$ cat src/rtl/aes_pkg.sv
// Shared types, constants and GF(2^8) helpers for the AES key-schedule engine.
package aes_pkg;

    typedef logic [31:0]  word_t;
    typedef logic [127:0] round_key_t;

    typedef enum logic {
        IDLE,
        EXPAND
    } state_t;

    localparam logic [7:0] RCON_INIT = 8'h01;

    function automatic int key_nk(input int key_length);
        return key_length / 32;
    endfunction

    function automatic int key_nr(input int key_length);
        return key_length / 32 + 6;
    endfunction

    function automatic logic [7:0] xtime(input logic [7:0] b);
        return {b[6:0], 1'b0} ^ (b[7] ? 8'h1b : 8'h00);
    endfunction

    // Shift-and-add multiply modulo x^8+x^4+x^3+x+1.
    function automatic logic [7:0] gf_mul(input logic [7:0] a, input logic [7:0] b);
        logic [7:0] acc;
        logic [7:0] x;
        acc = 8'h00;
        x   = a;
        for (int k = 0; k < 8; k++) begin
            if (b[k]) begin
                acc = acc ^ x;
            end
            x = xtime(x);
        end
        return acc;
    endfunction

endpackage

$ cat src/rtl/aes_key_word_step.sv
// Combinational key-expansion step: produces w[i] from w[i-NK], w[i-1], i mod NK and rcon.
module aes_key_word_step
    import aes_pkg::*;
#(
    parameter int NK = 8
) (
    input  word_t      prev_nk_i,
    input  word_t      prev_word_i,
    input  logic [2:0] idx_mod_i,
    input  logic [7:0] rcon_i,
    output word_t      next_word_o
);

    word_t sub_in;
    word_t sub_out;
    word_t f_word;

    // RotWord only applies on the NK boundary; the NK==8 mid-point uses a plain SubWord.
    assign sub_in = (idx_mod_i == 3'd0) ? {prev_word_i[23:0], prev_word_i[31:24]} : prev_word_i;

    for (genvar b = 0; b < 4; b++) begin : g_sbox
        aes_sbox u_sbox (
            .in_i  (sub_in[8*b +: 8]),
            .out_o (sub_out[8*b +: 8])
        );
    end

    always_comb begin
        f_word = prev_word_i;
        if (idx_mod_i == 3'd0) begin
            f_word = sub_out ^ {rcon_i, 24'h000000};
        end else if ((NK == 8) && (idx_mod_i == 3'd4)) begin
            f_word = sub_out;
        end
    end

    assign next_word_o = prev_nk_i ^ f_word;

endmodule

$ cat src/rtl/aes_sbox.sv
// AES forward S-box computed algebraically: inverse in GF(2^8) as x^254, then the affine map.
module aes_sbox
    import aes_pkg::*;
(
    input  logic [7:0] in_i,
    output logic [7:0] out_o
);

    logic [7:0] x2, x3, x6, x12, x15, x30, x60, x120, x240, x252, inv;

    // Addition chain 2,3,6,12,15,30,60,120,240,252,254; zero maps to zero naturally.
    assign x2   = gf_mul(in_i, in_i);
    assign x3   = gf_mul(x2, in_i);
    assign x6   = gf_mul(x3, x3);
    assign x12  = gf_mul(x6, x6);
    assign x15  = gf_mul(x12, x3);
    assign x30  = gf_mul(x15, x15);
    assign x60  = gf_mul(x30, x30);
    assign x120 = gf_mul(x60, x60);
    assign x240 = gf_mul(x120, x120);
    assign x252 = gf_mul(x240, x12);
    assign inv  = gf_mul(x252, x2);

    assign out_o = inv
                 ^ {inv[6:0], inv[7]}
                 ^ {inv[5:0], inv[7:6]}
                 ^ {inv[4:0], inv[7:5]}
                 ^ {inv[3:0], inv[7:4]}
                 ^ 8'h63;

endmodule

$ cat src/rtl/aes_key_schedule.sv
// Sequential AES-128/192/256 key schedule: one word per clock into a buffer,
// with a registered round-key read port.
module aes_key_schedule
    import aes_pkg::*;
#(
    parameter  int KEY_LENGTH = 256,
    localparam int NK         = key_nk(KEY_LENGTH),
    localparam int NR         = key_nr(KEY_LENGTH),
    localparam int NUM_WORDS  = 4 * (NR + 1),
    localparam int RW         = $clog2(NR + 1)
) (
    input  logic                  Clk,
    input  logic                  Rst,
    input  logic                  Key_valid,
    output logic                  Key_ready,
    input  logic [KEY_LENGTH-1:0] Input_key,
    output logic                  Busy,
    output logic                  Done,
    output logic                  Keys_valid,
    input  logic [RW-1:0]         Round_number,
    output round_key_t            Round_key
);

    localparam int IW = $clog2(NUM_WORDS + 1);

    if ((KEY_LENGTH != 128) && (KEY_LENGTH != 192) && (KEY_LENGTH != 256)) begin : g_bad_key_length
        $error("aes_key_schedule: KEY_LENGTH must be 128, 192 or 256");
    end

    state_t     state_q, state_d;
    word_t      words_q [NUM_WORDS];
    word_t      win_q   [NK];
    logic [IW-1:0] idx_q;
    logic [2:0] mod_q;
    logic [7:0] rcon_q;
    logic       done_q;
    logic       keys_valid_q;
    round_key_t round_key_q;
    round_key_t rd_data;
    word_t      next_word;
    logic       accept;
    logic       last_word;

    assign accept    = Key_valid && (state_q == IDLE);
    assign last_word = (state_q == EXPAND) && (idx_q == IW'(NUM_WORDS - 1));

    aes_key_word_step #(
        .NK (NK)
    ) u_step (
        .prev_nk_i   (win_q[0]),
        .prev_word_i (win_q[NK-1]),
        .idx_mod_i   (mod_q),
        .rcon_i      (rcon_q),
        .next_word_o (next_word)
    );

    always_ff @(posedge Clk) begin
        if (Rst) begin
            state_q <= IDLE;
        end else begin
            state_q <= state_d;
        end
    end

    always_comb begin
        state_d = state_q;
        case (state_q)
            IDLE:    if (accept)    state_d = EXPAND;
            EXPAND:  if (last_word) state_d = IDLE;
            default: state_d = IDLE;
        endcase
    end

    always_comb begin
        Key_ready = 1'b0;
        Busy      = 1'b0;
        case (state_q)
            IDLE:    Key_ready = 1'b1;
            EXPAND:  Busy      = 1'b1;
            default: Key_ready = 1'b0;
        endcase
    end

    // Word counter, i mod NK tracker and rcon advance together; rcon steps only on the NK boundary.
    always_ff @(posedge Clk) begin
        if (Rst) begin
            idx_q        <= '0;
            mod_q        <= 3'd0;
            rcon_q       <= RCON_INIT;
            done_q       <= 1'b0;
            keys_valid_q <= 1'b0;
            round_key_q  <= '0;
        end else begin
            done_q      <= last_word;
            round_key_q <= rd_data;
            if (accept) begin
                idx_q        <= IW'(NK);
                mod_q        <= 3'd0;
                rcon_q       <= RCON_INIT;
                keys_valid_q <= 1'b0;
            end else if (state_q == EXPAND) begin
                idx_q <= idx_q + IW'(1);
                mod_q <= (mod_q == 3'(NK - 1)) ? 3'd0 : mod_q + 3'd1;
                if (mod_q == 3'd0) begin
                    rcon_q <= xtime(rcon_q);
                end
                if (last_word) begin
                    keys_valid_q <= 1'b1;
                end
            end
        end
    end

    // Schedule storage is deliberately left unreset; Keys_valid qualifies its contents.
    always_ff @(posedge Clk) begin
        if (accept) begin
            for (int k = 0; k < NK; k++) begin
                words_q[k] <= Input_key[KEY_LENGTH-1-32*k -: 32];
                win_q[k]   <= Input_key[KEY_LENGTH-1-32*k -: 32];
            end
        end else if (state_q == EXPAND) begin
            words_q[idx_q] <= next_word;
            for (int k = 0; k < NK - 1; k++) begin
                win_q[k] <= win_q[k+1];
            end
            win_q[NK-1] <= next_word;
        end
    end

    always_comb begin
        rd_data = '0;
        for (int r = 0; r <= NR; r++) begin
            if (Round_number == RW'(r)) begin
                rd_data = {words_q[4*r], words_q[4*r+1], words_q[4*r+2], words_q[4*r+3]};
            end
        end
    end

    assign Done       = done_q;
    assign Keys_valid = keys_valid_q;
    assign Round_key  = round_key_q;

endmodule

$ cat config.mk
export PLATFORM = asap7
export DESIGN_NAME = aes_key_schedule
export DESIGN_NICKNAME = d
export VERILOG_FILES = /design/src/rtl/aes_pkg.sv /design/src/rtl/aes_key_word_step.sv /design/src/rtl/aes_sbox.sv /design/src/rtl/aes_key_schedule.sv
export SDC_FILE = /design/constraint.sdc
export NUM_CORES = 2
export LEC_CHECK = 0
export ABC_AREA = 1
export BUFFER_PORTS_ARGS = -buffer_cell BUFx3_ASAP7_75t_R
export CAP_MARGIN = 25
export CORE_MARGIN = 1.2
export CORE_UTILIZATION = 60
export CORNER = BC
export CTS_CLUSTER_DIAMETER = 50
export DETAILED_ROUTE_END_ITERATION = 12
export PLACE_DENSITY = 0.85
export SLEW_MARGIN = 15
export SYNTH_ARGS = -nofsm -noshare
export SYNTH_HDL_FRONTEND = slang
export SYNTH_HIERARCHICAL = 1
export SYNTH_MINIMUM_KEEP_SIZE = 0
export SYNTH_SLANG_ARGS = --single-unit
$ cat constraint.sdc
# times in ps, capacitances in fF
create_clock -name Clk -period 3240 [get_ports Clk]
set_input_delay 162 -clock Clk [delete_from_list [all_inputs] [get_ports Clk]]
set_output_delay 162 -clock Clk [all_outputs]
set_load 2 [all_outputs]
### Yosys cells after proc, flatten, opt, wreduce, memory -nomap -nowiden

Memory sizes are Yosys's and may differ from the RTL's.
Index checks and enable logic that the tools add are counted.

| cells by class | value |
|---|---|
| equal/unequal tests | 17 |
| multiplexer cells | 701 |
| reduce and logical (&&, ||, !) cells | 9 |
| $add $sub $neg | 2 |
| bitwise logic cells | 648 |

Operators by type and width:

| kind | count |
|---|---|
| two-way mux 8 bit | 352 |
| XOR 8 bit | 324 |
| XOR 8 x 5 -> 8 bit | 309 |
| two-way mux 128 bit | 15 |
| two-way mux 5 bit | 309 |
| two-way mux 32 bit | 12 |
| XOR 32 bit | 2 |
| OR reduction 32 bit | 1 |
| == test 4 bit (second input constant) | 7 |
| == test 4 x 3 -> 1 bit (second input constant) | 4 |
| NOT 4 bit | 4 |
| == test 4 x 2 -> 1 bit (second input constant) | 2 |
| two-way mux 1 bit | 8 |
| two-way mux 4 bit | 2 |
| OR 1 bit | 8 |
| adder 6 x 1 -> 6 bit (second input constant) | 1 |
| == test 3 bit (second input constant) | 2 |
| == test 6 bit (second input constant) | 1 |
| two-way mux 6 bit | 1 |
| == test 4 x 1 -> 1 bit (second input constant) | 1 |
| zero test 4 bit | 1 |
| AND reduction 2 bit | 2 |
| adder 3 x 1 -> 3 bit (second input constant) | 1 |
| zero test 3 bit | 1 |
| 6 further kinds | 7 |

| word-level totals | value |
|---|---|
| output and inout bits | 132 |
| memories | 2 |
| register bits after elaboration | 148 |
| memory bits (writable) | 2,176 |
| logic and storage cells | 1,387 |

Memory list:

| memory | depth | bits a word | read ports | clocked after memory_dff | wr ports | RTL line | source |
|---|---|---|---|---|---|---|---|
| words_q | 60 | 32 | 60 | 0 | 8 | aes_key_schedule.sv:31 | `word_t words_q [NUM_WORDS];` |
| win_q | 8 | 32 | 8 | 0 | 8 | aes_key_schedule.sv:32 | `word_t win_q [NK];` |

### Longest topological paths before layout

| logic depth | value |
|---|---|
| depth after elaboration | 187 |
| mapped depth | 100 |
| mapped depth without buffers | 94 |

### Modules after synthesis

Netlist, hierarchy kept.

By module, submodules not included:

| module | seq. area each (um^2) | instances | area each (um^2) | cells each |
|---|---|---|---|---|
| aes_key_schedule | 677.678 | 1 | 1,534.122 | 12,141 |
| aes_sbox | 0.000 | 4 | 253.648 | 2,320 |
| aes_key_word_step | 0.000 | 1 | 29.568 | 308 |

### Worst setup path after synthesis

OpenSTA, ideal clock, no wires.

| timing | value |
|---|---|
| path type | flip-flop to flip-flop |
| from | reg mod_q[0] |
| to | mem words_q[54][30] in the netlist's numbering |
| setup slack | 1,456.0 ps |
| period minus slack after synthesis | 1,784.0 ps |
| stages on the path, launching flop included | 88 |
| buffers on the path | 7 |
| arrival time | 1,768.8 ps |
| setup time | 15.2 ps |
| cell sequence | DFFHQNx1 -> INVx1 -> NOR3x2 -> BUFx6f -> BUFx6f -> AO21x1 -> BUFx3 -> XOR2x1 -> BUFx4f -> XOR2x2 -> NOR2x1 -> OAI21x1 -> XOR2x1 -> INVx1 -> NAND2x2 -> NAND2x2 -> NAND2x1 -> XOR2x2 -> [... 52 more ...] -> NOR2x2 -> NAND2x2 -> AOI21x1 -> XOR2x2 -> XOR2x2 -> XOR2x2 -> XOR2x2 -> XOR2x1 -> XOR2x2 -> NAND2x1 -> NAND2x1 -> OAI21x1 -> NAND2x1 -> BUFx2 -> INVx1 -> BUFx2 -> NOR2x1 -> AO21x1 |

RTL lines:

| what | RTL line | source |
|---|---|---|
| start, declared | aes_key_schedule.sv:34 | `logic [2:0] mod_q;` |
| start signal, assigned | aes_key_schedule.sv:103 | `mod_q <= (mod_q == 3'(NK - 1)) ? 3'd0 : mod_q + 3'd1;` |
| end, declared | aes_key_schedule.sv:31 |  |

==> results.md <==
- Dividing the detail-routed wire length by the instance count gives between 3 and 4 um.
- The transition time at the pin with the least slew margin is 315 ps.
- The type of origin of the critical path is a flip-flop.
- The first-pass iteration count of the detailed router is 6.
- The final-report max-slew violation count is 0.
- The post-cts sizing count is 0.
- The data arrival time of the critical path is between 2000 and 3000 ps.
- The flow ran to the end, and the final reports show no timing, DRC or antenna violations.
- The standard cell core area is roughly 4300 sq um.
- Counting flops and latches in the post-synthesis netlist gives ~2300.
- The global placer's final weighted congestion is ~0.67.
- The number of I/O port buffers is 394.
- For this design the top-level I/O count stands at 395.
- The cell seen most often among critical-path stages is OAI21x1_ASAP7_75t_R.
- For this run, the register share of the synthesized area comes to a little over a quarter.
- For this configuration, the core starts out at a cell density of between 60 and 70%.
- The die covers about 4600 sq um.
- In this run, the number of DRC markers left after iteration 0 of detailed routing was approximately 4400.
- Buffers inserted to repair hold after CTS numbered 0.
- The HPWL after detailed placement is 53.9 mm.
- The most frequent standard cell in the layout excluding fill and tap cells is NAND2x1_ASAP7_75t_R.
- For this run, the post-layout net count is around 21000.
- In the synthesized netlist the async set-or-reset flop fraction comes to 0%.
- The number of hold violations in the final report is 0.
- The unique cell type count in the Yosys netlist is 44.
- Headroom to the max-slew limit came out at under 10%.
- Measured along the y axis, the die boundary spans a little under 70 um.
- Post-CTS timing repair inserted 0 buffers for setup.
- The cell area after synthesis is ~2600 sq um.
- For the final routed database, the setup TNS stands at 0 ps.
- The clock passes through at most 3 buffers.
- The most used flip-flop cell after synthesis is DFFHQNx1_ASAP7_75t_R.
- The clock tree root driver cell is BUFx16f_ASAP7_75t_R.
- The total clock buffers created by CTS is 104.
- The H-tree generated during clock tree synthesis spans 3 levels.
- For this block, the via count after detailed routing is 191000.
- The number of DRC violations after detailed routing is 0.
- The number of rows in the core area is about 240.
- TritonCTS built the clock tree.
- Entering global routing, the biggest net connects between 100 and 150 pins.
- The post-layout minimum cycle time is approximately 2600 ps.
- The instance count after placement with tap cells included is roughly 22000.
- The area growth from synthesis to layout is 1.57%.
- The delay of the slowest cell on the worst path is between 100 and 150 ps.
- The slowest stage of the critical path belongs to the cell INVx1_ASAP7_75t_R.
- The final standard cell count with taps included and fillers excluded is 22000.
- The average cell area after synthesis is 0.119 sq um.
- The first global-routing pass estimated between 100 and 150 mm of wire.
- The worst hold path begins at words_q[7][29]$_DFFE_PP_.
- Data on the critical path is required at its endpoint by 3318 ps.
- The classification of the worst-slack hold path is flip-flop to flip-flop.
- During synthesis, Yosys emitted a total of 37 warnings.
- The reg-to-reg critical path startpoint is mod_q[2]$_SDFFE_PP0P_.
- The vias per cell is between 8 and 9.
- Clock tree synthesis found a total of 2324 sinks.
- The total length of routed wires is between 70 and 80 mm.
- The setup-violating endpoint count in the final report is 0.
- The via count of the first global-routing pass is roughly 160k.
- The clock input transition at the sequential cells of the worst setup and hold paths is approximately 18 ps.
- Of the available clock period, the critical path in the final layout requires 80.9%.
- The count of inserted antenna diode cells is 0.
- The largest fanout on the critical path is 31.
- The setup skew after layout is 18.3 ps.
- In this run the horizontal extent of the chip is 68.0 um.
- The count of nets left with antenna violations once routing finished came out at 0.
- After technology mapping, the gate count stands at between 20000 and 25000.
- The clock insertion delay at the later pin of the skew report is slightly below 100 ps.
- The worst setup path is captured at a flip-flop.
- The total congestion overflow is 0.
- The number of nets produced by synthesis is ~22000.
- The proportion of layout cells with a drive suffix above 1 is between 20 and 25%.
- The critical setup path kind is flip-flop to flip-flop.
- Across every metal layer, demand over resource in global routing totals roughly 18%.
- Setup repair after global routing left no endpoint under its margin.
- The top cell types in the final layout, fill and taps aside, are 2992 x NAND2x1_ASAP7_75t_R, 2816 x NOR2x1_ASAP7_75t_R, 2436 x INVx1_ASAP7_75t_R, 2323 x DFFHQNx1_ASAP7_75t_R, 1824 x OAI21x1_ASAP7_75t_R.
- The launch point of the worst path is mod_q[2]$_SDFFE_PP0P_.
- Derived from the worst setup path, the maximum achievable clock frequency is 0.381 GHz.
- The max-cap check violation count is 0.
## flip-flops by register name (all words and copies together) (netlist names)
register and flops:
words_q 1920, win_q 256, Round_key 128, rcon_q 8, idx_q 6, mod_q 3
Done 1, Keys_valid 1, state_q 1
## cell type report
cell class / instances / area, sq um
clock inverters: 36 / 5.67
well taps: 728 / 21.2
flip-flops and latches: 2324 / 678
clock buffers: 160 / 56.6
fillers: 21400 / 1660
inverters: 2565 / 115
repair buffers: 562 / 53.0
multi-input cells: 15600 / 1690
## layer usage
metal | vias to the layer above | GRT usage [%] | routed length (um)
M1 | 69300 | - | -
M2 | 103000 | 38.3 | 21000
M3 | 16700 | 35.1 | 33200
M7 | - | 0.323 | 163
M6 | 34 | 0.0755 | 162
M4 | 1659 | 10.6 | 15000
M5 | 157 | 5.85 | 3990
## stage by stage
stage	hold slack [ps]	utilization (%)	setup slack [ps]	cell area (sq um)
2_1_floorplan	33.4	-	1456	2580
3_3_place_gp	34.2	59.6	754	2550
3_5_place_dp	34.5	59.7	728	2550
4_1_cts	32.5	61.1	717	2620
5_1_grt	35.5	61.2	575	2620
6_report	34.8	61.2	618	2620
## final timing paths
check,to,slack (ps),cells after the start
setup / recovery,words_q[4][19]$_DFFE_PP_,618,85
hold / removal,words_q[7][29]$_DFFE_PP_,35,1
setup reg to reg,words_q[4][19]$_DFFE_PP_,618,85
hold reg to reg,words_q[7][29]$_DFFE_PP_,35,1
## kinds of logic (layout without fill, tap and decap cells)
group / count (synthesis) / in the layout / share of synthesized area [%]
DFF: 2324 / 2324 / 26.3
buffers and inverters: 3762 / 3323 / 8.21
xor gates and xnor gates: 1567 / 1567 / 9.77
AOI/OAI and AO/OA: 7117 / 7117 / 30.2
and+or+nand+nor: 6959 / 6959 / 25.5
## cell usage after synthesis, types with 218 or more instances
cell,number,area share (%)
XOR2x2_ASAP7_75t_R,1228,7.6
INVx1_ASAP7_75t_R,2458,4.2
BUFx2_ASAP7_75t_R,951,2.7
AO21x1_ASAP7_75t_R,1618,5.5
NAND3x1_ASAP7_75t_R,324,2.0
AND2x2_ASAP7_75t_R,218,0.74
NAND2x1_ASAP7_75t_R,3004,10
DFFHQNx1_ASAP7_75t_R,2324,26
OA21x2_ASAP7_75t_R,1247,4.9
NOR2x1_ASAP7_75t_R,2818,9.6
XNOR2x2_ASAP7_75t_R,307,1.9
OAI21x1_ASAP7_75t_R,1824,8.3
AOI21x1_ASAP7_75t_R,1644,7.4
## critical path: cells and delay by family (launching register included)
family | cells | cell delay, ps
AO/OA/AOI/OAI | 27 | 556
buffers and inverters | 14 | 532
AND/OR/NAND/NOR | 32 | 827
XOR/XNOR | 12 | 473
flip-flops | 1 | 43
Power is left out: the tool's default activity adds up to more than one toggle a clock period on the data nets, which glitch-free logic cannot reach.
